**config.mk**
```make
export PLATFORM = asap7
export DESIGN_NAME = prog_mem_flat
export DESIGN_NICKNAME = d
export VERILOG_FILES = /design/src/rtl/prog_mem_if.sv /design/src/rtl/prog_mem.sv /design/src/flat_wrapper.sv
export SDC_FILE = /design/constraint.sdc
export NUM_CORES = 1
export LEC_CHECK = 0
export BUFFER_PORTS_ARGS = -buffer_cell BUFx4_ASAP7_75t_R
export CORE_ASPECT_RATIO = 0.8
export CORE_UTILIZATION = 50
export CORNER = TC
export CTS_CLUSTER_DIAMETER = 25
export CTS_CLUSTER_SIZE = 12
export DETAILED_ROUTE_END_ITERATION = 10
export PLACE_DENSITY_LB_ADDON = 0.08
export SYNTH_ARGS = -nofsm -noshare
export SYNTH_HDL_FRONTEND = slang
export SYNTH_SLANG_ARGS = --single-unit
```
**constraint.sdc**
```tcl
# times in ps, capacitances in fF
create_clock -name clock -period 470 [get_ports clock]
set_input_delay 141 -clock clock [delete_from_list [all_inputs] [get_ports clock]]
set_output_delay 141 -clock clock [all_outputs]
set_load 2 [all_outputs]
```
**src/rtl/prog_mem_if.sv**
```systemverilog
// Bus between the host/CPU side and the program memory: CPU fetch pins plus
// the byte-wide load port and its status outputs.
interface prog_mem_if #(
  parameter int AW     = 4,
  parameter int WORD_W = 8
);
  logic [AW-1:0]     addr;
  logic [WORD_W-1:0] data;
  logic              ld_start;
  logic              ld_valid;
  logic [WORD_W-1:0] ld_data;
  logic              ld_ready;
  logic              ld_done;
  logic              ld_error;
  logic              cpu_hold;

  modport master (
    output addr, ld_start, ld_valid, ld_data,
    input  data, ld_ready, ld_done, ld_error, cpu_hold
  );

  modport slave (
    input  addr, ld_start, ld_valid, ld_data,
    output data, ld_ready, ld_done, ld_error, cpu_hold
  );
endinterface

```
**src/rtl/prog_mem.sv**
```systemverilog
// Program memory and loader for the 4-bit CPU. Serves fetches combinationally,
// accepts a new program plus trailing checksum over a valid/ready port, and
// holds the CPU in reset until a verified program is present.
module prog_mem #(
  parameter int DEPTH  = 16,
  parameter int WORD_W = 8,
  localparam int AW    = $clog2(DEPTH)
) (
  input  logic      clock,
  input  logic      reset,
  prog_mem_if.slave bus
);

  typedef enum logic [1:0] {IDLE, LOAD, CHECK} state_t;

  state_t                        state;
  logic [DEPTH-1:0][WORD_W-1:0]  mem;
  logic [AW-1:0]                 ptr;
  logic [WORD_W-1:0]             sum;
  logic [WORD_W-1:0]             sum_next;
  logic                          ready;
  logic                          done;
  logic                          error;
  logic                          hold;

  // Running checksum including the byte on the bus; a good program sums to zero.
  assign sum_next = sum + bus.ld_data;

  // Fetch path: held CPU sees zeros so a half-loaded program is never executed.
  assign bus.data     = hold ? '0 : mem[bus.addr];
  assign bus.ld_ready = ready;
  assign bus.ld_done  = done;
  assign bus.ld_error = error;
  assign bus.cpu_hold = hold;

  // Loader FSM with registered handshake/status outputs.
  always_ff @(posedge clock) begin
    if (reset) begin
      state <= IDLE;
      ptr   <= '0;
      sum   <= '0;
      mem   <= '0;
      ready <= 1'b0;
      done  <= 1'b0;
      error <= 1'b0;
      hold  <= 1'b1;
    end else begin
      done <= 1'b0;
      if (bus.ld_start) begin
        // Start (or restart) wins over any transfer in the same cycle; words
        // already written are left in place and get overwritten by the reload.
        state <= LOAD;
        ptr   <= '0;
        sum   <= '0;
        ready <= 1'b1;
        error <= 1'b0;
        hold  <= 1'b1;
      end else begin
        unique case (state)
          IDLE: ;
          LOAD: begin
            if (bus.ld_valid) begin
              mem[ptr] <= bus.ld_data;
              sum      <= sum_next;
              ptr      <= ptr + AW'(1);
              if (ptr == AW'(DEPTH - 1)) state <= CHECK;
            end
          end
          CHECK: begin
            if (bus.ld_valid) begin
              state <= IDLE;
              ready <= 1'b0;
              if (sum_next == '0) begin
                done <= 1'b1;
                hold <= 1'b0;
              end else begin
                error <= 1'b1;
              end
            end
          end
          default: state <= IDLE;
        endcase
      end
    end
  end

endmodule

```
**src/flat_wrapper.sv**
```systemverilog
// flat-port wrapper written by rule: the top's interface ports become plain ports
module prog_mem_flat 
#(
  parameter int DEPTH  = 16,
  parameter int WORD_W = 8,
  localparam int AW    = $clog2(DEPTH)
)
  (clock, reset, bus_addr, bus_ld_start, bus_ld_valid, bus_ld_data, bus_data, bus_ld_ready, bus_ld_done, bus_ld_error, bus_cpu_hold);
  prog_mem_if #(.WORD_W(WORD_W)) bus_i ();
  input  logic clock;
  input  logic reset;
  input wire logic [$bits(bus_i.addr)-1:0] bus_addr;
  input wire logic [$bits(bus_i.ld_start)-1:0] bus_ld_start;
  input wire logic [$bits(bus_i.ld_valid)-1:0] bus_ld_valid;
  input wire logic [$bits(bus_i.ld_data)-1:0] bus_ld_data;
  output wire logic [$bits(bus_i.data)-1:0] bus_data;
  output wire logic [$bits(bus_i.ld_ready)-1:0] bus_ld_ready;
  output wire logic [$bits(bus_i.ld_done)-1:0] bus_ld_done;
  output wire logic [$bits(bus_i.ld_error)-1:0] bus_ld_error;
  output wire logic [$bits(bus_i.cpu_hold)-1:0] bus_cpu_hold;
  assign bus_i.addr = bus_addr;
  assign bus_i.ld_start = bus_ld_start;
  assign bus_i.ld_valid = bus_ld_valid;
  assign bus_i.ld_data = bus_ld_data;
  assign bus_data = bus_i.data;
  assign bus_ld_ready = bus_i.ld_ready;
  assign bus_ld_done = bus_i.ld_done;
  assign bus_ld_error = bus_i.ld_error;
  assign bus_cpu_hold = bus_i.cpu_hold;
  prog_mem #(.DEPTH(DEPTH), .WORD_W(WORD_W)) u_core (.clock(clock), .reset(reset), .bus(bus_i));
endmodule
```
==> results of run 1 <==
flip-flops by register name, indices dropped and copies added, names as in the netlist:
register / count
u_core.bus.ld_ready: 1
u_core.state: 2
u_core.bus.cpu_hold: 1
u_core.bus.ld_done: 1
u_core.sum: 8
u_core.ptr: 4
u_core.bus.ld_error: 1
u_core.mem: 128
cell families after synthesis:
kind of cell,synth area share (%)
AOI/OAI and AO/OA,30.2
buffers and inverters,9.32
DFF,38.5
adders and majority gates,0.540
xor gates and xnor gates,1.74
and+or+nand+nor,19.8
path summary, 6_finish.rpt:
path	depth (start not counted)	to	startpoint
min reg2reg	2	u_core.bus.ld_error$_SDFFE_PP0P_	u_core.bus.ld_error$_SDFFE_PP0P_
max reg2reg	6	u_core.mem[116]$_SDFFE_PP0P_	u_core.ptr[1]$_SDFFE_PP0P_
min	2	u_core.bus.ld_error$_SDFFE_PP0P_	u_core.bus.ld_error$_SDFFE_PP0P_
max	8	bus_data[5]	bus_addr[0]
what timing repair did:
item / 4_1_cts / 5_1_grt
hold buffers: 0 / 0
cloned: 6 / 1
pin swaps: 31 / 12
endpoints found under the setup margin: 8 / 8
gates resized for setup: 48 / 6
setup buffers: 5 / 0
area by class of cell:
type                    instances  area [µm²]  share of cell area, %
clock buffers                  27        5.95                   4.83
clock inverters                 5       0.700                  0.568
inverters                      85        3.82                   3.10
multi-input cells             562        57.8                   46.9
flip-flops and latches        146        42.6                   34.6
well taps                      96        2.80                   2.27
repair buffers                 74        9.62                   7.81
power breakdown:
group | switching [mW] | internal [mW]
registers | 0.00133 | 0.371
logic | 0.0454 | 0.0407
clock network | 0.157 | 0.272
through the flow:
step / setup TNS (ps) / utilization (%) / instance area [µm²]
floorplan: 0 / - / 111
global placement: -350 / 52.8 / 113
detailed placement: -358 / 52.8 / 113
CTS: -69.3 / 57.2 / 123
global route: -121 / 57.3 / 123
finish: -96.6 / 57.3 / 123
placed cells by master (no fill, tap or decap), types with 4 or more instances in the layout:
cell type,n
NOR2x1_ASAP7_75t_R,4
BUFx24_ASAP7_75t_R,4
XOR2x2_ASAP7_75t_R,4
BUFx12f_ASAP7_75t_R,9
AND2x2_ASAP7_75t_R,25
OR3x1_ASAP7_75t_R,31
INVx1_ASAP7_75t_R,81
NAND2x1_ASAP7_75t_R,155
BUFx10_ASAP7_75t_R,19
AND3x1_ASAP7_75t_R,17
BUFx6f_ASAP7_75t_R,22
OA211x2_ASAP7_75t_R,199
BUFx3_ASAP7_75t_R,21
XNOR2x2_ASAP7_75t_R,8
AO21x1_ASAP7_75t_R,63
INVx5_ASAP7_75t_R,4
DFFHQNx1_ASAP7_75t_R,146
OR5x1_ASAP7_75t_R,4
OAI21x1_ASAP7_75t_R,16
BUFx4_ASAP7_75t_R,19
BUFx2_ASAP7_75t_R,5
OA21x2_ASAP7_75t_R,15
worst max-delay path: cells and delay by family:
family	cells	cell delay, ps
buffers and inverters	3	58
AND/OR/NAND/NOR	2	37
AO/OA/AOI/OAI	3	99
metal layers:
metal  vias to the layer above  GRT usage [%]  wire [µm]
M3                         570           20.5       1180
M7                           -              0          0
M4                          34           3.86        315
M2                        4609           29.2       1100
M1                        3065              -          -
M6                           0              0          0
M5                           0           1.55         28
==> results by stage, run 1 <==
Outcome:
- The final reports fail on negative setup slack.
- The flow ran to the end, but the final reports show violations.

Synth:
- The count of yosys warnings during synthesis is 1.
- The most used flip-flop cell after synthesis is DFFHQNx1_ASAP7_75t_R.
- The portion of the post-synthesis area used by sequential elements is around two fifths.
- The synthesis-stage register bit count is between 100 and 150.
- Synthesis produced around 880 cells.
- The synthesized area per cell is around 0.13 µm².
- The biggest area contributor in the post-synthesis netlist is DFFHQNx1_ASAP7_75t_R.
- By area the synthesized netlist is led by DFFHQNx1_ASAP7_75t_R 38%, OA211x2_ASAP7_75t_R 21%, NAND2x1_ASAP7_75t_R 12%.
- The net count after synthesis is 895.
- Ranked by instance count, the synthesized netlist is headed by 199 x OA211x2_ASAP7_75t_R, 155 x NAND2x1_ASAP7_75t_R, 146 x DFFHQNx1_ASAP7_75t_R.
- For this run, asynchronously set or reset flops after synthesis account for 0%.
- The most used standard cell by instance count after synthesis is OA211x2_ASAP7_75t_R.
- After synthesis the cells add up to around 110 µm².
- Summed over its instances, the top area cell type makes up approximately 38% of the synthesized netlist area.
- Synthesis instantiated 32 different standard cells from the library.

Die:
- The overall die width is about 19 µm.
- The floorplan step defined a die boundary enclosing approximately 290 µm².
- The core region is 215 µm².
- The floorplan step set the die height to roughly 15 µm.
- The number of I/O pins is 28.
- For this configuration, the core starts out at a cell density of between 50% and 60%.
- The floorplan has 48 rows.

STA:
- The minimum period implied by the final worst setup slack is between 400 and 500 ps.
- The max-slew violation count was 0.
- Setup repair after global routing could not meet its margin everywhere.
- The final number of hold-violating endpoints is 0.
- For the pin with the worst max-slew slack, the measured transition is between 150 and 200 ps.
- The worst slew margin relative to its limit is a little under half.
- The portion of the clock cycle consumed by the worst path in the final layout is 103%.
- Setup violations remaining at the end of the flow were counted as 8.
- For this run, the top clock speed supported by timing is 2070 MHz.
- Across all setup checks in the final design, the least slack found is -13.5 ps.
- The clock arrives with around 9.5 ps of skew.
- Hold is met by ~71 ps.

Cells and area:
- The filler cells instantiated in the layout total approximately 1100.
- From synthesis to final layout, the design area changed by 11.4%.
- The finished layout holds 995 standard cells, fillers aside.
- The post-route netlist has ~41% of its cells at a drive strength greater than 1.
- The count of inserted antenna diode cells is 0.
- The final net count is 903.

Global routing:
- The number of global-route vias before repair is ~7200.
- The overall overflow remaining after global route is 0.
- In the global route stage, overall resource usage came out at 11.3%.
- The global-route wire length before repair is 3.98 mm.
- The largest net degree at the start of global routing is 56.

Placement:
- The number of placed instances, taps included, is between 900 and 1000.
- The count of input and output buffers is 27.
- The wire-length estimate of the detail-placed layout is ~1.8 mm.
- At the end of routability-driven placement, the weighted congestion stood at between 0.6 and 0.7.
- Prior to clock tree synthesis, the placed netlist has a worst setup slack of -48.2 ps.

Detailed routing:
- The routed wirelength normalized by instance count is roughly 2.6 µm.
- Summed over all layers, the routed wires come to approximately 2.6 mm.
- The initial detailed-routing violation count is ~260.
- The count of nets left with antenna violations once routing finished came out at 0.
- The number of optimization iterations in the first detailed-route pass is 6.
- The via count normalized by instance count is 8.32.
- The final routed DRC violation total is 0.
- The detailed router placed 8278 vias in this run.

Clocking:
- The clock passes through at most 2 buffers.
- Clock tree synthesis selected as its root buffer the cell BUFx4_ASAP7_75t_R.
- The clock transition at the register clock pins on the worst setup and hold paths after CTS is between 15 and 20 ps.
- In this run, CTS created clock tree buffers numbering 17.
- The clock sink count is 146.
- The clock tree from TritonCTS is built.
- The later pin in the worst-skew pair is clocked with a latency of around 90 ps.
- The number of H-tree branching levels is 4.

Critical path:
- The type of element capturing the critical path is a primary output.
- STA puts the critical path data required time at 329 ps.
- The worst setup path is launched from an input pin.
- The critical path is of the input pin to primary output type.
- The signal on the critical path passes through BUFx12f -> BUFx12f -> NAND2x1 -> OA211x2 -> OR3x1 -> OA211x2 -> OA21x2 -> BUFx6f.
- The data arrival time at the worst-slack endpoint is 342 ps.
- The biggest cell delay along the critical path is about 36 ps.
- The setup slack of the most critical reg-to-reg path is 121 ps.
- The slowest library cell on the worst path is OA211x2_ASAP7_75t_R.
- In this run the worst path has a maximum fanout of 8.

Run:
- Across the run, the number of max-cap violations was 0.

Pwr:
- In this run the static leakage power is ~120 nW.
- For this design the ratio of total power to cell area is approximately 7200 mW/mm².
- Across the VDD grid, the largest voltage drop is around 3.8 mV.
- The sum of internal, switching and leakage power is roughly 0.9 mW.

Worst hold path:
- The path category of the worst min-delay check is flop to flop.
Power figures use the tool's default switching activity.
==> run 2, diff against run 1 <==
Settings changed: PLACE_DENSITY_LB_ADDON 0.08 to 0.25, SETUP_SLACK_MARGIN set to 5.0.
==> results by stage, run 2 (same netlist as run 1, synthesis figures left out) <==
Detailed routing:
- The overall via count from detail_route came to 8217 (-0.74%).
- The M2 routed wirelength after detailed routing was 999 µm (-8.9%).
- The number of optimization iterations in the first detailed-route pass is 4 (-2).
- The number of routed nets with antenna violations is 0 (unchanged).
- The total detailed-routing wirelength is 2.48 mm (-5.4%).
- The uppermost layer routed is M5.
- The via count normalized by instance count is 8.31 (-0.13%).
- The initial detailed-routing violation count is 258 (unchanged).
- The length of routed M3 wiring came to 1.15 mm (-2.5%).
- The final routed DRC violation total is 0 (unchanged).
- The routed length on M4 is 287 µm (-8.9%).
- The routed wirelength normalized by instance count is 2.51 µm (-4.8%).

Pwr:
- The power per cell area is 6860 mW/mm² (-4.8%).
- The worst IR drop on VDD is 3.92 mV (+2.6%).
- The cell leakage power was 119 nW (-2.7%).
- The sum of internal, switching and leakage power is 0.831 mW (-6.4%).

Cells and area:
- The final net count was 899 (-0.44%).
- The share of layout cells above drive strength 1 is 41.1% (-0.28 points).
- The register with the most flip-flops in the final layout is u_core.mem.
- Leaving out fill and tap cells, the most frequent cells in the layout are 199 x OA211x2_ASAP7_75t_R, 154 x NAND2x1_ASAP7_75t_R, 146 x DFFHQNx1_ASAP7_75t_R.
- The count of inserted antenna diode cells is 0 (unchanged).
- The number of flip-flops under the largest register name is 128 (unchanged).
- The signed area change from the synthesized netlist to the final layout is 9.49%.
- The largest registers in the layout are u_core.mem: 128 flops, u_core.sum: 8 flops, u_core.ptr: 4 flops.
- The library cell used most frequently in the layout, excluding fill and tap cells, is OA211x2_ASAP7_75t_R.
- The share of the core filled with cells in the final layout is 56.4% (-0.97 points).

STA:
- The portion of the clock cycle consumed by the worst path in the final layout came to 104% (+1.3 points).
- The highest achievable clock rate is 2040 MHz (-1.2%).
- The max-slew violation count came to 0 (unchanged).
- The number of setup violations in the final report is 8 (unchanged).
- The final critical-path setup slack is -19.5 ps (-5.98 ps).
- The minimum period implied by the final worst setup slack came to 489 ps (+5.98 ps).
- The actual slew at the worst max-slew pin was 165 ps (-4.80 ps).
- The largest clock skew in the final design came to 6.76 ps (-2.70 ps).
- The final number of hold-violating endpoints is 0 (unchanged).
- Setup repair after global routing could not meet its margin everywhere.
- The worst slew margin relative to its limit is 48.6% (+1.5 points).

Critical path:
- The termination of the worst setup path is bus_data[0].
- The end of the worst register-to-register path is u_core.mem[119]$_SDFFE_PP0P_.
- Traced cell by cell, the critical path runs through BUFx12f -> BUFx12f -> NAND2x1 -> OA211x2 -> OR3x1 -> OA211x2 -> OA21x2 -> BUFx6f.
- The critical path is of the input pin to primary output type.
- The critical-path maximum fanout came to 8 (unchanged).
- The type of element capturing the critical path is a primary output.
- The cell family contributing the most delay on the critical path is compound AO/OA/AOI/OAI gates.
- The most critical setup path has its startpoint at bus_addr[0].
- The startpoint of the lowest-slack register-to-register path is u_core.ptr[1]$_SDFFE_PP0P_.
- The biggest cell delay along the critical path came to 39 ps (+3 ps).
- The setup slack of the most critical reg-to-reg path is 112 ps (-9 ps).
- The critical path buffer and inverter count is 3 (unchanged).
- The required time of the critical path came to 329 ps (about the same).
- The data arrival time at the worst-slack endpoint is 348 ps (+6 ps).
- The worst setup path is launched from an input pin.
- The logic depth of the worst register-to-register path is 6 (unchanged).
- The critical path depth in cells is 8 (unchanged).
- The slowest library cell on the worst path is OA211x2_ASAP7_75t_R.

Die:
- The vertical extent of the die is 15.3 µm (unchanged).
- The number of placement rows is 48 (unchanged).
- The overall die area was 285 µm² (unchanged).
- The initial core utilization is 51.5% (unchanged).
- The number of I/O pins came to 28 (unchanged).
- The core outline area is 215 µm² (unchanged).
- The overall die width is 18.6 µm (unchanged).

Clocking:
- The number of H-tree branching levels is 4 (unchanged).
- The hold buffer count at CTS is 0 (unchanged).
- The clock sink count is 146 (unchanged).
- The clock tree from TritonCTS is built.
- The clock transition at the register clock pins on the worst setup and hold paths after CTS is 15 ps (about the same).
- Clock tree synthesis selected as its root buffer the cell BUFx4_ASAP7_75t_R.
- The number of buffers created by CTS came to 17 (unchanged).
- The buffer depth of the longest clock path is 2 (unchanged).
- The clock latency on the worst-skew pair came to 85 ps (-4 ps).

Placement:
- The count of input and output buffers was 27 (unchanged).
- The routability congestion estimate from global placement is 0.604 (-3.2%).
- The worst slack at placement is -47.8 ps (+0.385 ps).
- The total half-perimeter wirelength after legalization and detailed placement is 1.66 mm (-5.8%).

Global routing:
- The overall overflow remaining after global route is 0 (unchanged).
- The largest net degree at the start of global routing is 51 (-8.9%).
- The global-route wire length before repair is 3.84 mm (-3.5%).
- The total track usage is 10.8% (-0.54 points).
- The number of global-route vias before repair was 7283 (+1.3%).

Outcome:
- The run finished, with violations left.
- The checks that failed: negative setup slack.

Run:
- The count of max-cap constraint violations is 0 (unchanged).

Worst hold path:
- The path category of the worst min-delay check is flop to flop.
[run 2: layer usage]
layer	track usage (%)	up-vias
M2	26.7	4537
M4	3.41	58
M3	20.4	567
M5	1.96	0
M7	0	-
M6	0	0
M1	-	3055
[run 2: worst min path at each step]
stage | from | to | slack, ps | cells after the start
2_1_floorplan | u_core.bus.ld_error$_SDFFE_PP0P_ | u_core.bus.ld_error$_SDFFE_PP0P_ | 68 | 2
4_1_cts | u_core.state[1]$_SDFFE_PP0P_ | u_core.state[1]$_SDFFE_PP0P_ | 74 | 2
3_5_place_dp | u_core.state[1]$_SDFFE_PP0P_ | u_core.state[1]$_SDFFE_PP0P_ | 73 | 2
3_3_place_gp | u_core.bus.ld_error$_SDFFE_PP0P_ | u_core.bus.ld_error$_SDFFE_PP0P_ | 70 | 2
5_1_grt | u_core.bus.ld_error$_SDFFE_PP0P_ | u_core.bus.ld_error$_SDFFE_PP0P_ | 77 | 2
6_report | u_core.state[1]$_SDFFE_PP0P_ | u_core.state[1]$_SDFFE_PP0P_ | 73 | 2
[run 2: layout make-up]
cell class / instances / area [µm²]
Inverter: 85 / 3.81
Multi-Input combinational cell: 562 / 57.8
Clock inverter: 5 / 0.394
Clock buffer: 25 / 5.12
Fill cell: 1040 / 93.7
Timing Repair Buffer: 70 / 8.63
Tap cell: 96 / 2.80
Sequential cell: 146 / 42.6
[run 2: timing repair]
item | CTS | global route
pin swaps | 29 | 5
gates cloned | 6 | 0
setup buffers | 2 | 0
endpoints found under the setup margin | 8 | 8
gates resized for setup | 49 | 1
hold endpoints to repair | 0 | 0
[run 2: stage by stage]
| step | instances | hold slack [ps] | TNS (ps) | area [µm²] |
|---|---|---|---|---|
| 2_1_floorplan | 878 | 67.6 | 0 | 111 |
| 3_3_place_gp | 951 | 69.6 | -345 | 113 |
| 3_5_place_dp | 951 | 73.4 | -358 | 113 |
| 4_1_cts | 989 | 73.5 | -99.7 | 121 |
| 5_1_grt | 989 | 76.8 | -151 | 121 |
| 6_report | 989 | 72.8 | -132 | 121 |
[run 2: worst reg2reg max path: stages (launching register included)]
cell                  delay [ps]
DFFHQNx1_ASAP7_75t_R          69
INVx1_ASAP7_75t_R             23
AND2x2_ASAP7_75t_R            67
INVx1_ASAP7_75t_R             21
OR5x1_ASAP7_75t_R            102
NAND2x1_ASAP7_75t_R           32
OA211x2_ASAP7_75t_R           31
[run 2: report_power, final]
part,internal (mW),leakage [nW],switching [mW]
clock,0.229,8.06,0.146
sequential,0.372,32.0,0.00133
combinational,0.0387,79.0,0.0446
